The PDK used here is ASAP7 with modified .lib files: the timing, capacitance and power values were changed, while the .lef, .gds and wire RC files are unchanged. All results below are for the modified .lib, and differ from what the original PDK gives.

[src/rtl/serial_frame_deserializer.sv]
// Start-bit-triggered serial-to-parallel receiver for frames of N back-to-back words.
// Optional macro PARITY_CHECK_EN adds a trailing even-parity bit per word and a parity_err output.
module serial_frame_deserializer #(
  parameter int   WORD_SIZE = 8,
  parameter int   MAX_WORDS = 16,
  parameter int   LEN_W     = $clog2(MAX_WORDS) + 1,
  parameter logic START_BIT = 1'b0,
  parameter bit   MSB_FIRST = 1'b0
) (
  input  logic                 clock,
  input  logic                 reset,
  input  logic                 start,
  input  logic [LEN_W-1:0]     frame_words,
  input  logic                 abort,
  input  logic                 data_in,
  output logic [WORD_SIZE-1:0] data_out,
  output logic                 word_valid,
  output logic                 last_word,
  output logic [LEN_W-1:0]     word_count,
  output logic                 busy,
  output logic                 len_err
`ifdef PARITY_CHECK_EN
  ,
  output logic                 parity_err
`endif
);

  localparam int               BIT_W    = (WORD_SIZE > 1) ? $clog2(WORD_SIZE) : 1;
  localparam logic [BIT_W-1:0] LAST_BIT = BIT_W'(WORD_SIZE - 1);
  localparam logic [LEN_W-1:0] MAX_LEN  = LEN_W'(MAX_WORDS);

  typedef enum logic [1:0] {
    S_IDLE,
    S_HUNT,
    S_SHIFT
`ifdef PARITY_CHECK_EN
    ,
    S_PARITY
`endif
  } state_t;

  state_t               state_q, state_d;
  logic [LEN_W-1:0]     len_q, len_d;
  logic [BIT_W-1:0]     bit_cnt_q, bit_cnt_d;
  logic [WORD_SIZE-1:0] shreg_q, shreg_d;
  logic [WORD_SIZE-1:0] data_out_q, data_out_d;
  logic                 word_valid_q, word_valid_d;
  logic                 last_word_q, last_word_d;
  logic [LEN_W-1:0]     word_count_q, word_count_d;
  logic                 len_err_q, len_err_d;
`ifdef PARITY_CHECK_EN
  logic                 parity_err_q, parity_err_d;
`endif

  logic [WORD_SIZE-1:0] shifted;
  logic [WORD_SIZE-1:0] word;
  logic [LEN_W-1:0]     count_inc;
  logic                 len_ok;
  logic                 complete;

  always_comb begin
    if (MSB_FIRST) begin
      shifted = (shreg_q << 1) | {{(WORD_SIZE-1){1'b0}}, data_in};
    end else begin
      shifted = (shreg_q >> 1) | {data_in, {(WORD_SIZE-1){1'b0}}};
    end
  end

  assign count_inc = word_count_q + LEN_W'(1);
  assign len_ok    = (frame_words != '0) && (frame_words <= MAX_LEN);

  always_comb begin
    state_d      = state_q;
    len_d        = len_q;
    bit_cnt_d    = bit_cnt_q;
    shreg_d      = shreg_q;
    data_out_d   = data_out_q;
    word_valid_d = 1'b0;
    last_word_d  = 1'b0;
    word_count_d = word_count_q;
    len_err_d    = 1'b0;
`ifdef PARITY_CHECK_EN
    parity_err_d = 1'b0;
`endif
    complete     = 1'b0;
    word         = shifted;

    // abort outranks everything, including a word completing on this edge
    if (abort) begin
      state_d   = S_IDLE;
      bit_cnt_d = '0;
    end else begin
      case (state_q)
        S_IDLE: begin
          if (start) begin
            if (len_ok) begin
              len_d        = frame_words;
              word_count_d = '0;
              state_d      = S_HUNT;
            end else begin
              len_err_d = 1'b1;
            end
          end
        end
        S_HUNT: begin
          bit_cnt_d = '0;
          if (data_in == START_BIT) begin
            state_d = S_SHIFT;
          end
        end
        S_SHIFT: begin
          shreg_d = shifted;
          if (bit_cnt_q == LAST_BIT) begin
            bit_cnt_d = '0;
`ifdef PARITY_CHECK_EN
            state_d   = S_PARITY;
`else
            complete  = 1'b1;
`endif
          end else begin
            bit_cnt_d = bit_cnt_q + BIT_W'(1);
          end
        end
`ifdef PARITY_CHECK_EN
        S_PARITY: begin
          complete     = 1'b1;
          word         = shreg_q;
          parity_err_d = ^{shreg_q, data_in};
        end
`endif
        default: state_d = S_IDLE;
      endcase

      if (complete) begin
        data_out_d   = word;
        word_valid_d = 1'b1;
        word_count_d = (word_count_q == len_q) ? word_count_q : count_inc;
        if (count_inc == len_q) begin
          last_word_d = 1'b1;
          state_d     = S_IDLE;
        end else begin
          state_d = S_SHIFT;
        end
      end
    end
  end

  always_ff @(posedge clock or posedge reset) begin
    if (reset) begin
      state_q      <= S_IDLE;
      len_q        <= '0;
      bit_cnt_q    <= '0;
      shreg_q      <= '0;
      data_out_q   <= '0;
      word_valid_q <= 1'b0;
      last_word_q  <= 1'b0;
      word_count_q <= '0;
      len_err_q    <= 1'b0;
`ifdef PARITY_CHECK_EN
      parity_err_q <= 1'b0;
`endif
    end else begin
      state_q      <= state_d;
      len_q        <= len_d;
      bit_cnt_q    <= bit_cnt_d;
      shreg_q      <= shreg_d;
      data_out_q   <= data_out_d;
      word_valid_q <= word_valid_d;
      last_word_q  <= last_word_d;
      word_count_q <= word_count_d;
      len_err_q    <= len_err_d;
`ifdef PARITY_CHECK_EN
      parity_err_q <= parity_err_d;
`endif
    end
  end

  assign data_out   = data_out_q;
  assign word_valid = word_valid_q;
  assign last_word  = last_word_q;
  assign word_count = word_count_q;
  assign busy       = (state_q != S_IDLE);
  assign len_err    = len_err_q;
`ifdef PARITY_CHECK_EN
  assign parity_err = parity_err_q;
`endif

endmodule

[config.mk]
export PLATFORM = asap7
export DESIGN_NAME = serial_frame_deserializer
export DESIGN_NICKNAME = d
export VERILOG_FILES = /design/src/rtl/serial_frame_deserializer.sv
export SDC_FILE = /design/constraint.sdc
export NUM_CORES = 1
export LEC_CHECK = 0
export ABC_AREA = 1
export ABC_CLOCK_PERIOD_IN_PS = 520
export BUFFER_PORTS_ARGS = -buffer_cell BUFx2_ASAP7_75t_R
export CAP_MARGIN = 10
export CORE_ASPECT_RATIO = 1.2
export CORE_MARGIN = 1
export CORE_UTILIZATION = 25
export CORNER = TC
export DETAILED_ROUTE_END_ITERATION = 10
export HOLD_SLACK_MARGIN = 3.0
export PLACE_DENSITY = 0.53
export SYNTH_ARGS = -nofsm -noshare
export SYNTH_HDL_FRONTEND = slang
export SYNTH_SLANG_ARGS = --single-unit
export TC_NLDM_LIB_FILES = /design/modified/asap7sc7p5t_AO_RVT_TT_nldm_211120.lib /design/modified/asap7sc7p5t_INVBUF_RVT_TT_nldm_220122.lib /design/modified/asap7sc7p5t_OA_RVT_TT_nldm_211120.lib /design/modified/asap7sc7p5t_SIMPLE_RVT_TT_nldm_211120.lib /design/modified/asap7sc7p5t_SEQ_RVT_TT_nldm_220123.lib
[constraint.sdc]
# times in ps, capacitances in fF
create_clock -name clock -period 520 [get_ports clock]
set_input_delay 156 -clock clock [delete_from_list [all_inputs] [get_ports clock]]
set_output_delay 156 -clock clock [all_outputs]
set_load 5 [all_outputs]
[asap7_excerpts/config.mk]
# Some lines of asap7/config.mk
# A value set with ?= is a default, which the design's own settings replace.
export DONT_USE_CELLS          = *x1p*_ASAP7* *xp*_ASAP7*
export DONT_USE_CELLS          += SDF* ICG*
export IO_PLACER_H             ?= M4
export IO_PLACER_V             ?= M5
export MIN_ROUTING_LAYER       ?= M2
export MIN_CLK_ROUTING_LAYER   ?= M4
export MAX_ROUTING_LAYER       ?= M7
[asap7_excerpts/tech.lef]
# Some lines of asap7/lef/asap7_tech_1x_201209.lef
LAYER M1
  TYPE ROUTING ;
  DIRECTION VERTICAL ;
  PITCH 0.036 ;
  WIDTH 0.018 ;
END M1
LAYER M2
  TYPE ROUTING ;
  DIRECTION HORIZONTAL ;
  WIDTH 0.018 ;
  PITCH 0.045 0.036 ;
END M2
LAYER M3
  TYPE ROUTING ;
  DIRECTION VERTICAL ;
  PITCH 0.036 ;
  WIDTH 0.018 ;
END M3
LAYER M4
  TYPE ROUTING ;
  DIRECTION HORIZONTAL ;
  PITCH 0.048 ;
  WIDTH 0.024 ;
END M4
LAYER M5
  TYPE ROUTING ;
  DIRECTION VERTICAL ;
  PITCH 0.048 ;
  WIDTH 0.024 ;
END M5
LAYER M6
  TYPE ROUTING ;
  DIRECTION HORIZONTAL ;
  PITCH 0.064 ;
  WIDTH 0.032 ;
END M6
LAYER M7
  TYPE ROUTING ;
  DIRECTION VERTICAL ;
  PITCH 0.064 ;
  WIDTH 0.032 ;
  TYPE ROUTING ;
  DIRECTION VERTICAL ;
END M7
# Some lines of asap7/lef/asap7sc7p5t_28_R_1x_220121a.lef
SITE asap7sc7p5t
  CLASS CORE ;
  SIZE 0.054 BY 0.270 ;
END asap7sc7p5t
[asap7_excerpts/setRC.tcl]
# Some lines of asap7/setRC.tcl
# Resistance in kohm and capacitance in fF, per um of wire. Final timing uses extracted values instead.
set_layer_rc -layer M2 -resistance 4.62311E-02 -capacitance 1.84542E-01
set_layer_rc -layer M3 -resistance 3.63251E-02 -capacitance 1.53955E-01
set_layer_rc -layer M4 -resistance 2.03083E-02 -capacitance 1.89434E-01
set_layer_rc -layer M5 -resistance 1.93005E-02 -capacitance 1.71593E-01
set_layer_rc -layer M6 -resistance 1.18619E-02 -capacitance 1.76146E-01
set_layer_rc -layer M7 -resistance 1.25311E-02 -capacitance 1.47030E-01
set_wire_rc -signal -resistance 3.23151E-02 -capacitance 1.73323E-01
set_wire_rc -clock -resistance 5.13971E-02 -capacitance 1.44549E-01
[asap7_excerpts/modified/cells.lib]
/* Modified .lib (not the original ASAP7 values) */
/* An excerpt, not the whole library; the values are the modified ones that the flow read. Cells:
   for some kinds of gate, the type with the most total area after synthesis. Some cells of the
   worst setup path after layout are included. Delay tables are given for some arcs of that path,
   cut to the rows and columns near its slews and loads. Further tables are examples, with their
   first few index points only. Units and nominal conditions, the same in each file, are given once.
   Other cells, attributes and tables are omitted. */
/* /design/modified/asap7sc7p5t_AO_RVT_TT_nldm_211120.lib (modified) */
library (asap7sc7p5t_AO_RVT_TT_nldm_211120) {
  delay_model : table_lookup;
  capacitive_load_unit (1,ff);
  leakage_power_unit : "1pW";
  time_unit : "1ps";
  voltage_unit : "1V";
  input_threshold_pct_fall : 50;
  input_threshold_pct_rise : 50;
  nom_voltage : 0.7;
  output_threshold_pct_fall : 50;
  output_threshold_pct_rise : 50;
  slew_lower_threshold_pct_fall : 10;
  slew_lower_threshold_pct_rise : 10;
  slew_upper_threshold_pct_fall : 90;
  slew_upper_threshold_pct_rise : 90;
  lu_table_template (delay_template_7x7_x1) {
    variable_1 : input_net_transition;
    variable_2 : total_output_net_capacitance;
  }
  cell (AO21x1_ASAP7_75t_R) {
    area : 0.08748;
    leakage_power () {
      value : 97.0664;
    }
    pin (Y) {
      direction : output;
      function : "(A1 * A2) + (B)";
      max_capacitance : 46.08;
      timing () {
        related_pin : "A1";
        timing_sense : positive_unate;
        timing_type : combinational;
        cell_rise (delay_template_7x7_x1) {
          index_1 ("5, 10, 20");
          index_2 ("0.72, 1.44");
          values ( \
            "12.2848, 14.696", \
            "13.1011, 15.5111", \
            "14.6005, 17.0131" \
          );
        }
      }
    }
    pin (A1) {
      direction : input;
      capacitance : 0.556025;
      rise_capacitance : 0.556025;
      fall_capacitance : 0.547479;
    }
    pin (A2) {
      direction : input;
      capacitance : 0.57002;
      rise_capacitance : 0.57002;
      fall_capacitance : 0.56961;
    }
    pin (B) {
      direction : input;
      capacitance : 0.570737;
      rise_capacitance : 0.56451;
      fall_capacitance : 0.570737;
    }
  }
}
/* /design/modified/asap7sc7p5t_INVBUF_RVT_TT_nldm_220122.lib (modified) */
library (asap7sc7p5t_INVBUF_RVT_TT_nldm_211120) {
  lu_table_template (delay_template_7x7_x1) {
    variable_1 : input_net_transition;
    variable_2 : total_output_net_capacitance;
  }
  cell (BUFx2_ASAP7_75t_R) {
    area : 0.0729;
    pin (Y) {
      direction : output;
      function : "A";
      max_capacitance : 92.16;
      timing () {
        related_pin : "A";
        timing_sense : positive_unate;
        timing_type : combinational;
        cell_rise (delay_template_7x7_x1) {
          index_1 ("40, 80");
          index_2 ("2.88, 5.76");
          values ( \
            "37.248, 44.5475", \
            "46.1856, 53.538" \
          );
        }
      }
    }
    pin (A) {
      direction : input;
      capacitance : 0.36331;
      rise_capacitance : 0.36331;
      fall_capacitance : 0.363276;
    }
  }
  cell (BUFx6f_ASAP7_75t_R) {
    area : 0.1458;
    leakage_power () {
      value : 225.1;
    }
    pin (Y) {
      direction : output;
      function : "A";
      max_capacitance : 184.32;
    }
    pin (A) {
      direction : input;
      capacitance : 0.817952;
      rise_capacitance : 0.817149;
      fall_capacitance : 0.817952;
    }
  }
  cell (INVx1_ASAP7_75t_R) {
    area : 0.04374;
    leakage_power () {
      value : 43.9966;
    }
    pin (Y) {
      direction : output;
      function : "!A";
      max_capacitance : 46.08;
      timing () {
        related_pin : "A";
        timing_sense : negative_unate;
        timing_type : combinational;
        cell_rise (delay_template_7x7_x1) {
          index_1 ("10, 20, 40");
          index_2 ("2.88, 5.76");
          values ( \
            "15.5816, 25.8642", \
            "19.0481, 29.2118", \
            "25.4125, 35.9657" \
          );
        }
      }
    }
    pin (A) {
      direction : input;
      capacitance : 0.626127;
      rise_capacitance : 0.626127;
      fall_capacitance : 0.625843;
    }
  }
}
/* /design/modified/asap7sc7p5t_OA_RVT_TT_nldm_211120.lib (modified) */
library (asap7sc7p5t_OA_RVT_TT_nldm_211120) {
  lu_table_template (delay_template_7x7_x1) {
    variable_1 : input_net_transition;
    variable_2 : total_output_net_capacitance;
  }
  cell (OAI21x1_ASAP7_75t_R) {
    area : 0.11664;
    leakage_power () {
      value : 131.68;
    }
    pin (Y) {
      direction : output;
      function : "(!A1 * !A2) + (!B)";
      max_capacitance : 46.08;
      timing () {
        related_pin : "A1";
        timing_sense : negative_unate;
        timing_type : combinational;
        cell_rise (delay_template_7x7_x1) {
          index_1 ("5, 10, 20");
          index_2 ("0.72, 1.44, 2.88");
          values ( \
            "10.9515, 13.9723, 19.9674", \
            "12.5595, 15.6106, 21.6436", \
            "15.8949, 19.1044, 25.1584" \
          );
        }
      }
    }
    pin (A1) {
      direction : input;
      capacitance : 0.800928;
      rise_capacitance : 0.800928;
      fall_capacitance : 0.789876;
    }
    pin (A2) {
      direction : input;
      capacitance : 0.685798;
      rise_capacitance : 0.685798;
      fall_capacitance : 0.685744;
    }
    pin (B) {
      direction : input;
      capacitance : 0.900497;
      rise_capacitance : 0.898956;
      fall_capacitance : 0.900497;
    }
  }
}
/* /design/modified/asap7sc7p5t_SIMPLE_RVT_TT_nldm_211120.lib (modified) */
library (asap7sc7p5t_SIMPLE_RVT_TT_nldm_211120) {
  lu_table_template (delay_template_7x7_x1) {
    variable_1 : input_net_transition;
    variable_2 : total_output_net_capacitance;
  }
  power_lut_template (power_template_7x7_x1) {
    variable_1 : input_transition_time;
    variable_2 : total_output_net_capacitance;
  }
  cell (AND2x2_ASAP7_75t_R) {
    area : 0.08748;
    leakage_power () {
      value : 107.846;
    }
    pin (Y) {
      direction : output;
      function : "(A * B)";
      max_capacitance : 92.16;
      timing () {
        related_pin : "A";
        timing_sense : positive_unate;
        timing_type : combinational;
        cell_rise (delay_template_7x7_x1) {
          index_1 ("5, 10");
          index_2 ("1.44, 2.88, 5.76");
          values ( \
            "19.2292, 22.775, 28.9356", \
            "20.4278, 23.963, 30.1472" \
          );
        }
      }
    }
    pin (A) {
      direction : input;
      capacitance : 0.328662;
      rise_capacitance : 0.328662;
      fall_capacitance : 0.31967;
    }
    pin (B) {
      direction : input;
      capacitance : 0.357899;
      rise_capacitance : 0.357697;
      fall_capacitance : 0.357899;
    }
  }
  cell (NAND2x1_ASAP7_75t_R) {
    area : 0.08748;
    leakage_power () {
      value : 60.2154;
    }
    pin (Y) {
      direction : output;
      function : "(!A) + (!B)";
      max_capacitance : 46.08;
      timing () {
        related_pin : "A";
        timing_sense : negative_unate;
        timing_type : combinational;
        cell_rise (delay_template_7x7_x1) {
          index_1 ("5, 10");
          index_2 ("0.72, 1.44");
          values ( \
            "7.1602, 9.2055", \
            "8.34382, 10.4563" \
          );
        }
      }
      internal_power () {
        related_pin : "B";
        rise_power (power_template_7x7_x1) {
          index_1 ("5, 10");
          index_2 ("0.72, 1.44");
          values ( \
            "0.195834, 0.203624", \
            "0.18813, 0.194233" \
          );
        }
      }
    }
    pin (A) {
      direction : input;
      capacitance : 0.782245;
      rise_capacitance : 0.782245;
      fall_capacitance : 0.753637;
    }
    pin (B) {
      direction : input;
      capacitance : 0.782361;
      rise_capacitance : 0.781186;
      fall_capacitance : 0.782361;
    }
  }
  cell (NOR2x1_ASAP7_75t_R) {
    area : 0.08748;
    leakage_power () {
      value : 91.9103;
    }
    pin (Y) {
      direction : output;
      function : "(!A * !B)";
      max_capacitance : 46.08;
      timing () {
        related_pin : "A";
        timing_sense : negative_unate;
        timing_type : combinational;
        cell_rise (delay_template_7x7_x1) {
          index_1 ("5, 10, 20");
          index_2 ("0.72, 1.44");
          values ( \
            "11.4902, 14.9637", \
            "13.3517, 16.8526", \
            "16.3073, 20.2029" \
          );
        }
      }
      internal_power () {
        related_pin : "B";
        rise_power (power_template_7x7_x1) {
          index_1 ("5, 10");
          index_2 ("0.72, 1.44");
          values ( \
            "0.171061, 0.174413", \
            "0.165637, 0.170796" \
          );
        }
      }
    }
    pin (A) {
      direction : input;
      capacitance : 0.951292;
      rise_capacitance : 0.915556;
      fall_capacitance : 0.951292;
    }
    pin (B) {
      direction : input;
      capacitance : 0.966321;
      rise_capacitance : 0.966321;
      fall_capacitance : 0.963974;
    }
  }
  cell (OR3x1_ASAP7_75t_R) {
    area : 0.08748;
    leakage_power () {
      value : 106.689;
    }
    pin (Y) {
      direction : output;
      function : "(A) + (B) + (C)";
      max_capacitance : 46.08;
      timing () {
        related_pin : "A";
        timing_sense : positive_unate;
        timing_type : combinational;
        cell_rise (delay_template_7x7_x1) {
          index_1 ("5, 10, 20");
          index_2 ("0.72, 1.44, 2.88");
          values ( \
            "9.44634, 11.6191, 15.7483", \
            "10.6361, 12.8048, 16.9405", \
            "12.6773, 14.8513, 18.9915" \
          );
        }
      }
    }
    pin (A) {
      direction : input;
      capacitance : 0.579679;
      rise_capacitance : 0.579679;
      fall_capacitance : 0.577624;
    }
    pin (B) {
      direction : input;
      capacitance : 0.542001;
      rise_capacitance : 0.530908;
      fall_capacitance : 0.542001;
    }
    pin (C) {
      direction : input;
      capacitance : 0.542281;
      rise_capacitance : 0.530154;
      fall_capacitance : 0.542281;
    }
  }
  cell (TIEHIx1_ASAP7_75t_R) {
    area : 0.04374;
    leakage_power () {
      value : 0.5261;
    }
    pin (H) {
      direction : output;
      function : "1";
    }
  }
  cell (XNOR2x2_ASAP7_75t_R) {
    area : 0.16038;
    leakage_power () {
      value : 179.768;
    }
    pin (Y) {
      direction : output;
      function : "(A * B) + (!A * !B)";
      max_capacitance : 92.16;
      timing () {
        related_pin : "A";
        timing_sense : positive_unate;
        timing_type : combinational;
        when : "B";
        cell_rise (delay_template_7x7_x1) {
          index_1 ("5, 10, 20");
          index_2 ("1.44, 2.88");
          values ( \
            "18.9925, 22.1977", \
            "19.9939, 23.1987", \
            "21.9437, 25.1379" \
          );
        }
      }
    }
    pin (A) {
      direction : input;
      capacitance : 0.710038;
      rise_capacitance : 0.706927;
      fall_capacitance : 0.710038;
    }
    pin (B) {
      direction : input;
      capacitance : 0.686454;
      rise_capacitance : 0.686454;
      fall_capacitance : 0.610112;
    }
  }
}
/* /design/modified/asap7sc7p5t_SEQ_RVT_TT_nldm_220123.lib (modified) */
library (asap7sc7p5t_SEQ_RVT_TT_nldm_220123) {
  lu_table_template (delay_template_7x7) {
    variable_1 : input_net_transition;
    variable_2 : total_output_net_capacitance;
  }
  power_lut_template (passive_power_template_7x1) {
    variable_1 : input_transition_time;
  }
  cell (DFFASRHQNx1_ASAP7_75t_R) {
    area : 0.37908;
    leakage_power () {
      value : 213.531;
    }
    pin (QN) {
      direction : output;
      function : "IQN";
      max_capacitance : 46.08;
      timing () {
        related_pin : "CLK";
        timing_sense : non_unate;
        timing_type : rising_edge;
        cell_fall (delay_template_7x7) {
          index_1 ("20, 40");
          index_2 ("2.88, 5.76, 11.52");
          values ( \
            "51.3374, 60.8738, 76.2249", \
            "55.3615, 64.9007, 80.2627" \
          );
        }
      }
    }
    pin (CLK) {
      direction : input;
      capacitance : 0.328658;
      rise_capacitance : 0.328658;
      fall_capacitance : 0.327378;
      internal_power () {
        when : "(!D * !RESETN * !SETN * !QN)";
        rise_power (passive_power_template_7x1) {
          index_1 ("5, 10, 20");
          values ( \
            "0.256333, 0.253544, 0.248859" \
          );
        }
      }
    }
    pin (D) {
      direction : input;
      capacitance : 0.398792;
      rise_capacitance : 0.398792;
      fall_capacitance : 0.396716;
    }
    pin (RESETN) {
      direction : input;
      capacitance : 0.525251;
      rise_capacitance : 0.525251;
      fall_capacitance : 0.5235;
    }
    pin (SETN) {
      direction : input;
      capacitance : 0.766409;
      rise_capacitance : 0.76484;
      fall_capacitance : 0.766409;
    }
    ff (IQN,IQNN) {
      clear : "!SETN";
      clocked_on : "CLK";
      next_state : "!D";
      preset : "!RESETN";
    }
  }
}
# results with the modified .lib
* After elaboration in Yosys (flattened, before gate mapping)
Cells that the tools add are included.
** Word-level totals
- Bits of input ports :: 10
- Flip-flop bits (word level) :: 34
- Output and inout bits :: 17
** Operators by class
- Equal/unequal tests :: 10
- $add $sub $neg :: 2
- Bitwise logic cells :: 2
- Mux-type cells :: 27
- Reductions and logical operators :: 13
- Magnitude comparators :: 1
** Operator list (count)
- 2-to-1 mux 5 bit :: 5
- 2-to-1 mux 1 bit :: 12
- 2-to-1 mux 2 bit :: 6
- inequality test 4 bit (second input constant) :: 3
- equality test 5 bit :: 2
- OR 7 x 8 -> 8 bit :: 1
- AND reduction 4 bit :: 2
- nonzero test 2 bit :: 4
- 2-to-1 mux 3 bit :: 2
- case mux 2 bit (3 select lines) :: 1
- case mux 3 bit (2 select lines) :: 1
- adder 5 x 1 -> 5 bit (second input constant) :: 1
- <= comparator 5 bit (second input constant) :: 1
- AND reduction 5 bit :: 1
- nonzero test 5 bit :: 1
- AND reduction 2 bit :: 2
- adder 3 x 1 -> 3 bit (second input constant) :: 1
- equality test 3 bit (second input constant) :: 1
- inequality test 3 bit (second input constant) :: 1
- nonzero test 3 bit :: 1
- equality test 2 x 1 -> 1 bit (second input constant) :: 1
- equality test 2 bit (second input constant) :: 1
- logical NOT 2 bit :: 1
- inequality test 2 bit (second input constant) :: 1
- 2 further kinds :: 2

* Depth between registers and ports, before layout
- Word-level depth :: 7
- Mapped depth :: 10
- Gate-level depth less buffers :: 9

* Worst setup path after synthesis
OpenSTA, ideal clock, no wires.
- Path kind :: input port to flip-flop
- Start point :: input port frame_words[2]
- End point :: register word_count_q[3] (netlist: word_count[3])
- Setup slack :: 241.9 ps
- Stages on the path :: 8
- Data required time :: 506.9 ps
- Buffers on the path :: 1
- Arrival time :: 265.0 ps
- Cell sequence :: NOR2x1 -> NAND2x1 -> NAND2x1 -> AOI21x1 -> NAND2x2 -> BUFx12f -> NAND3x1 -> NAND2x2
** On the way
- Cells in the longest elaborated chain, start to end :: 4
- Elaborated cells on any way between the ends :: 5
- Those cells by class :: order compare: 1; reduce/logical: 4
** RTL lines
- start: declaration :: line 13 : input logic [LEN_W-1:0] frame_words,
- <= comparator 5 bit or nonzero test 5 bit (tied branches) :: line 70 : assign len_ok = (frame_words != '0) && (frame_words <= MAX_LEN);
- logical AND 1 bit (*) :: line 70
- nonzero test 2 bit (no line) (*)
- AND reduction 5 bit (no line) (*)
- end signal: assignment :: line 170 : word_count_q <= word_count_d;
- end: declaration :: line 49 : logic [LEN_W-1:0] word_count_q, word_count_d;
Mark *: on every way between the ends. The rest lies on a longest branch, timed or not.
A chain may end at the register's enable or synchronous reset.

* Final worst setup path
- Start point :: register word_count_q[3] (netlist: word_count[3])
- End point :: output port word_count[3]
** RTL lines
- end: declaration :: line 19 : output logic [LEN_W-1:0] word_count,
No word-level cell between the ends.

* The excerpt's cells in the synthesized netlist
** Cells by type
- DFFASRHQNx1 :: count 33, area 12.510 um2
- NAND2x1 :: count 25, area 2.187 um2
- NOR2x1 :: count 17, area 1.487 um2
- INVx1 :: count 32, area 1.400 um2
- AO21x1 :: count 13, area 1.137 um2
- XNOR2x2 :: count 5, area 0.802 um2
- OAI21x1 :: count 6, area 0.700 um2
- BUFx6f :: count 3, area 0.437 um2
- OR3x1 :: count 3, area 0.262 um2
- AND2x2 :: count 2, area 0.175 um2
- BUFx2 :: count 2, area 0.146 um2
- TIEHIx1 :: count 1, area 0.044 um2
- other types (17) :: count 63, area 8.486 um2
- total :: count 205, area 29.772 um2

* Cell delays on the worst setup path of the routed design
Extracted parasitics: loads include the wires, and delays are computed at the effective capacitance, not at the whole load.
** Start of the path
- Path kind :: flip-flop to output port
- Launch clock arrival :: 61.8 ps
** Arc by arc
- DFFASRHQNx1 :: timing arc CLK to QN, edge in and out rise to fall, input wire delay 0.0 ps, input transition 21.5 ps, load capacitance 3.84 fF, arc delay 54.5 ps, arrival at the output 116.3 ps
- INVx1 :: timing arc A to Y, edge in and out fall to rise, input wire delay 0.5 ps, input transition 33.1 ps, load capacitance 4.57 fF, arc delay 29.1 ps, arrival at the output 145.9 ps
- BUFx2 :: timing arc A to Y, edge in and out rise to rise, input wire delay 0.2 ps, input transition 42.4 ps, load capacitance 5.38 fF, arc delay 43.6 ps, arrival at the output 189.6 ps
** End of the path
- Arrival time :: 190.7 ps
- Data required time :: 364.0 ps
- Setup slack :: 173.3 ps

# results with the modified .lib
==> results.tsv <==
metric	value	unit
status	completed	
path_cells	INVx1 -> BUFx2	
gp_congestion	0.490	
ir_drop	2.03	mV
tns	0	ps
dieArea	167	sq um
rows	43	
synthTopCellsByArea	DFFASRHQNx1, NAND2x1, NAND3x1	
numCtsBuffers	5	
drv_slew	0	
grt_max_degree	34	
synth_comb_area_leader	simple AND/OR/NAND/NOR gates	
critPathSlowestCell	DFFASRHQNx1	
timing_hold_violations_final	0	
r2r_start	state_q[1]	
cts_tree	done	
hold_class	reg -> reg	
io_pins	27	
place_inst	339	
critPathRequiredTime	364	ps
cellLeakagePower	17.1	nW
viasPerCell	5.12	
clock_sinks	33	
multi_input_area	14.1	sq um
ys_warn_count	1	
final_nets	270	
post_drt_wl_per_cell	1.41	um
grt_overflow_total	0	
finalNonFillerCells	347	
synth.largest_area_cell	DFFASRHQNx1	
drc	0	
finalCritPeriodShare	66.7	%
clk_path_buf_depth	2	
drt_wl_total	489	um
die_y	14.0	um
port_buffers	26	
critPathLaunch	word_count[3]	
fillers	556	
cts_repair_resize_count	0	
synth_cell_types	29	
synth_simple_gate_area_share	27.8	%
cp.arrival	191	ps
initial_core_util	25.9	%
post-cts-setup-buffers	0	
syn_area	29.8	sq um
path_clk_slew	21	ps
htree_levels	2	
first_pass_iters	3	
grt_first_pass_wirelength	799	um
dp_slack	190	ps
fin_skew	2.40	ps
synth_seq_area_share	42.0	%
avgSynthCellArea	0.145	sq um
finalPower	187	uW
first_iter_violations	14	
critical_path.top_delay_family	buffers and inverters	
synth_compound_area_share	13.5	%
synth_seq_cells	33	
setup_viol	0	
clk_latency	62	ps
setup_slack	173	ps
grt_pass1_vias	1717	
diodes	0	
cp_num_buf_inv	2	
max_slew_margin	38.4	%
critPathMaxStageDelay	54	ps
cap_violations	0	
synth_xor_area_share	5.97	%
cp-end-kind	output port	
synth_top_area_share	42.0	%
synthAdderAreaFrac	0	%
power.density	5280	mW/mm^2
drive_gt1_share	26.1	%
dp_hpwl	388	um
layout.area.seq	12.5	sq um
root_buffer	BUFx4	
path_max_fanout	5	
synth_cells	205	
period_minus_slack	347	ps
fp.dieW	12.0	um
start_kind	flip-flop	
rsz0062_at_grt	false	
vias	1777	
hold_start	len_q[3]	
critPathKind	reg -> out	
coreArea	115	sq um
ant_nets	0	
whs	40.9	ps
ctsHoldBuffers	0	
grt_util_all_layers	3.80	%
max_freq	2880	MHz
tightest_slew	197	ps
areaGrowthSynthToFinish	18.8	%
state kept, by name (all words and copies together) (netlist names):
register	cells
data_out	8
shreg_q	7
len_q	5
word_count	5
bit_cnt_q	3
state_q	2
last_word	1
len_err	1
word_valid	1
path summary, 6_finish.rpt:
kind	end	slack (ps)	cells past startpoint
setup / recovery	word_count[3]	173	2
hold / removal	len_q[3]	41	1
setup reg to reg	word_count[2]	318	6
hold reg to reg	len_q[3]	41	1
max in group asynchronous	len_q[1]	335	2
min in group asynchronous	data_out[2]	155	2
layout by cell type (no fill, tap or decap), drive strengths merged:
cell type	n
OR3	4
XNOR2	5
NAND3	13
XOR2	6
DFFASRHQN	33
NAND2	33
OAI21	6
INV	41
AOI22	1
AND4	1
AOI21	9
AO21	13
AOI211	1
AO32	7
BUF	34
AND2	2
TIEHI	33
NOR2	18
NOR3	1
per-stage QoR:
stage          cell area, sq um  utilization [%]
6_report                   35.4             30.8
5_1_grt                    35.4             30.8
4_1_cts                    35.4             30.8
3_5_place_dp               34.4             30.0
3_3_place_gp               34.4             30.0
2_1_floorplan              31.2                -
synthesized netlist by cell type:
master        n
AND2x2        2
AND4x1        1
AO21x1       13
AO32x1        7
AOI211x1      1
AOI21x1       9
AOI22x1       1
BUFx12f       1
BUFx2         2
BUFx3         4
BUFx6f        3
DFFASRHQNx1  33
INVx1        32
INVx2         8
INVx4         1
NAND2x1      25
NAND2x2       8
NAND3x1      11
NAND3x2       2
NOR2x1       17
NOR2x2        1
NOR3x2        1
OAI21x1       6
OR3x1         3
OR3x2         1
TIEHIx1       1
XNOR2x2       5
XOR2x1        1
XOR2x2        5
per-layer routing:
layer  vias up  routed length (um)  GRT usage, %
M7           -                   0             0
M6           0                   0             0
M5           0                  14          1.23
M4          19                  33          1.63
M3          58                 243          7.45
M2         993                 199          8.34
M1         707                   -             -
kinds of logic after synthesis:
| kind of cell | count (synthesis) |
|---|---|
| buffers and inverters | 51 |
| other | 1 |
| AOI/OAI and AO/OA | 37 |
| xor gates and xnor gates | 11 |
| and+or+nand+nor | 72 |
| DFF | 33 |
power by group:
part,internal (mW),switching [mW]
clock,0.0302,0.0198
sequential,0.0703,0.0121
combinational,0.0254,0.0290
area by class of cell:
type,instances,share of cell area [%]
Tie cell,33,4.08
Tap cell,86,7.09
Sequential cell,33,35.4
Inverter,41,5.52
Clock buffer,8,2.80
Multi-Input combinational cell,120,39.8
Timing Repair Buffer,26,5.36
Power figures use the tool's default switching activity.
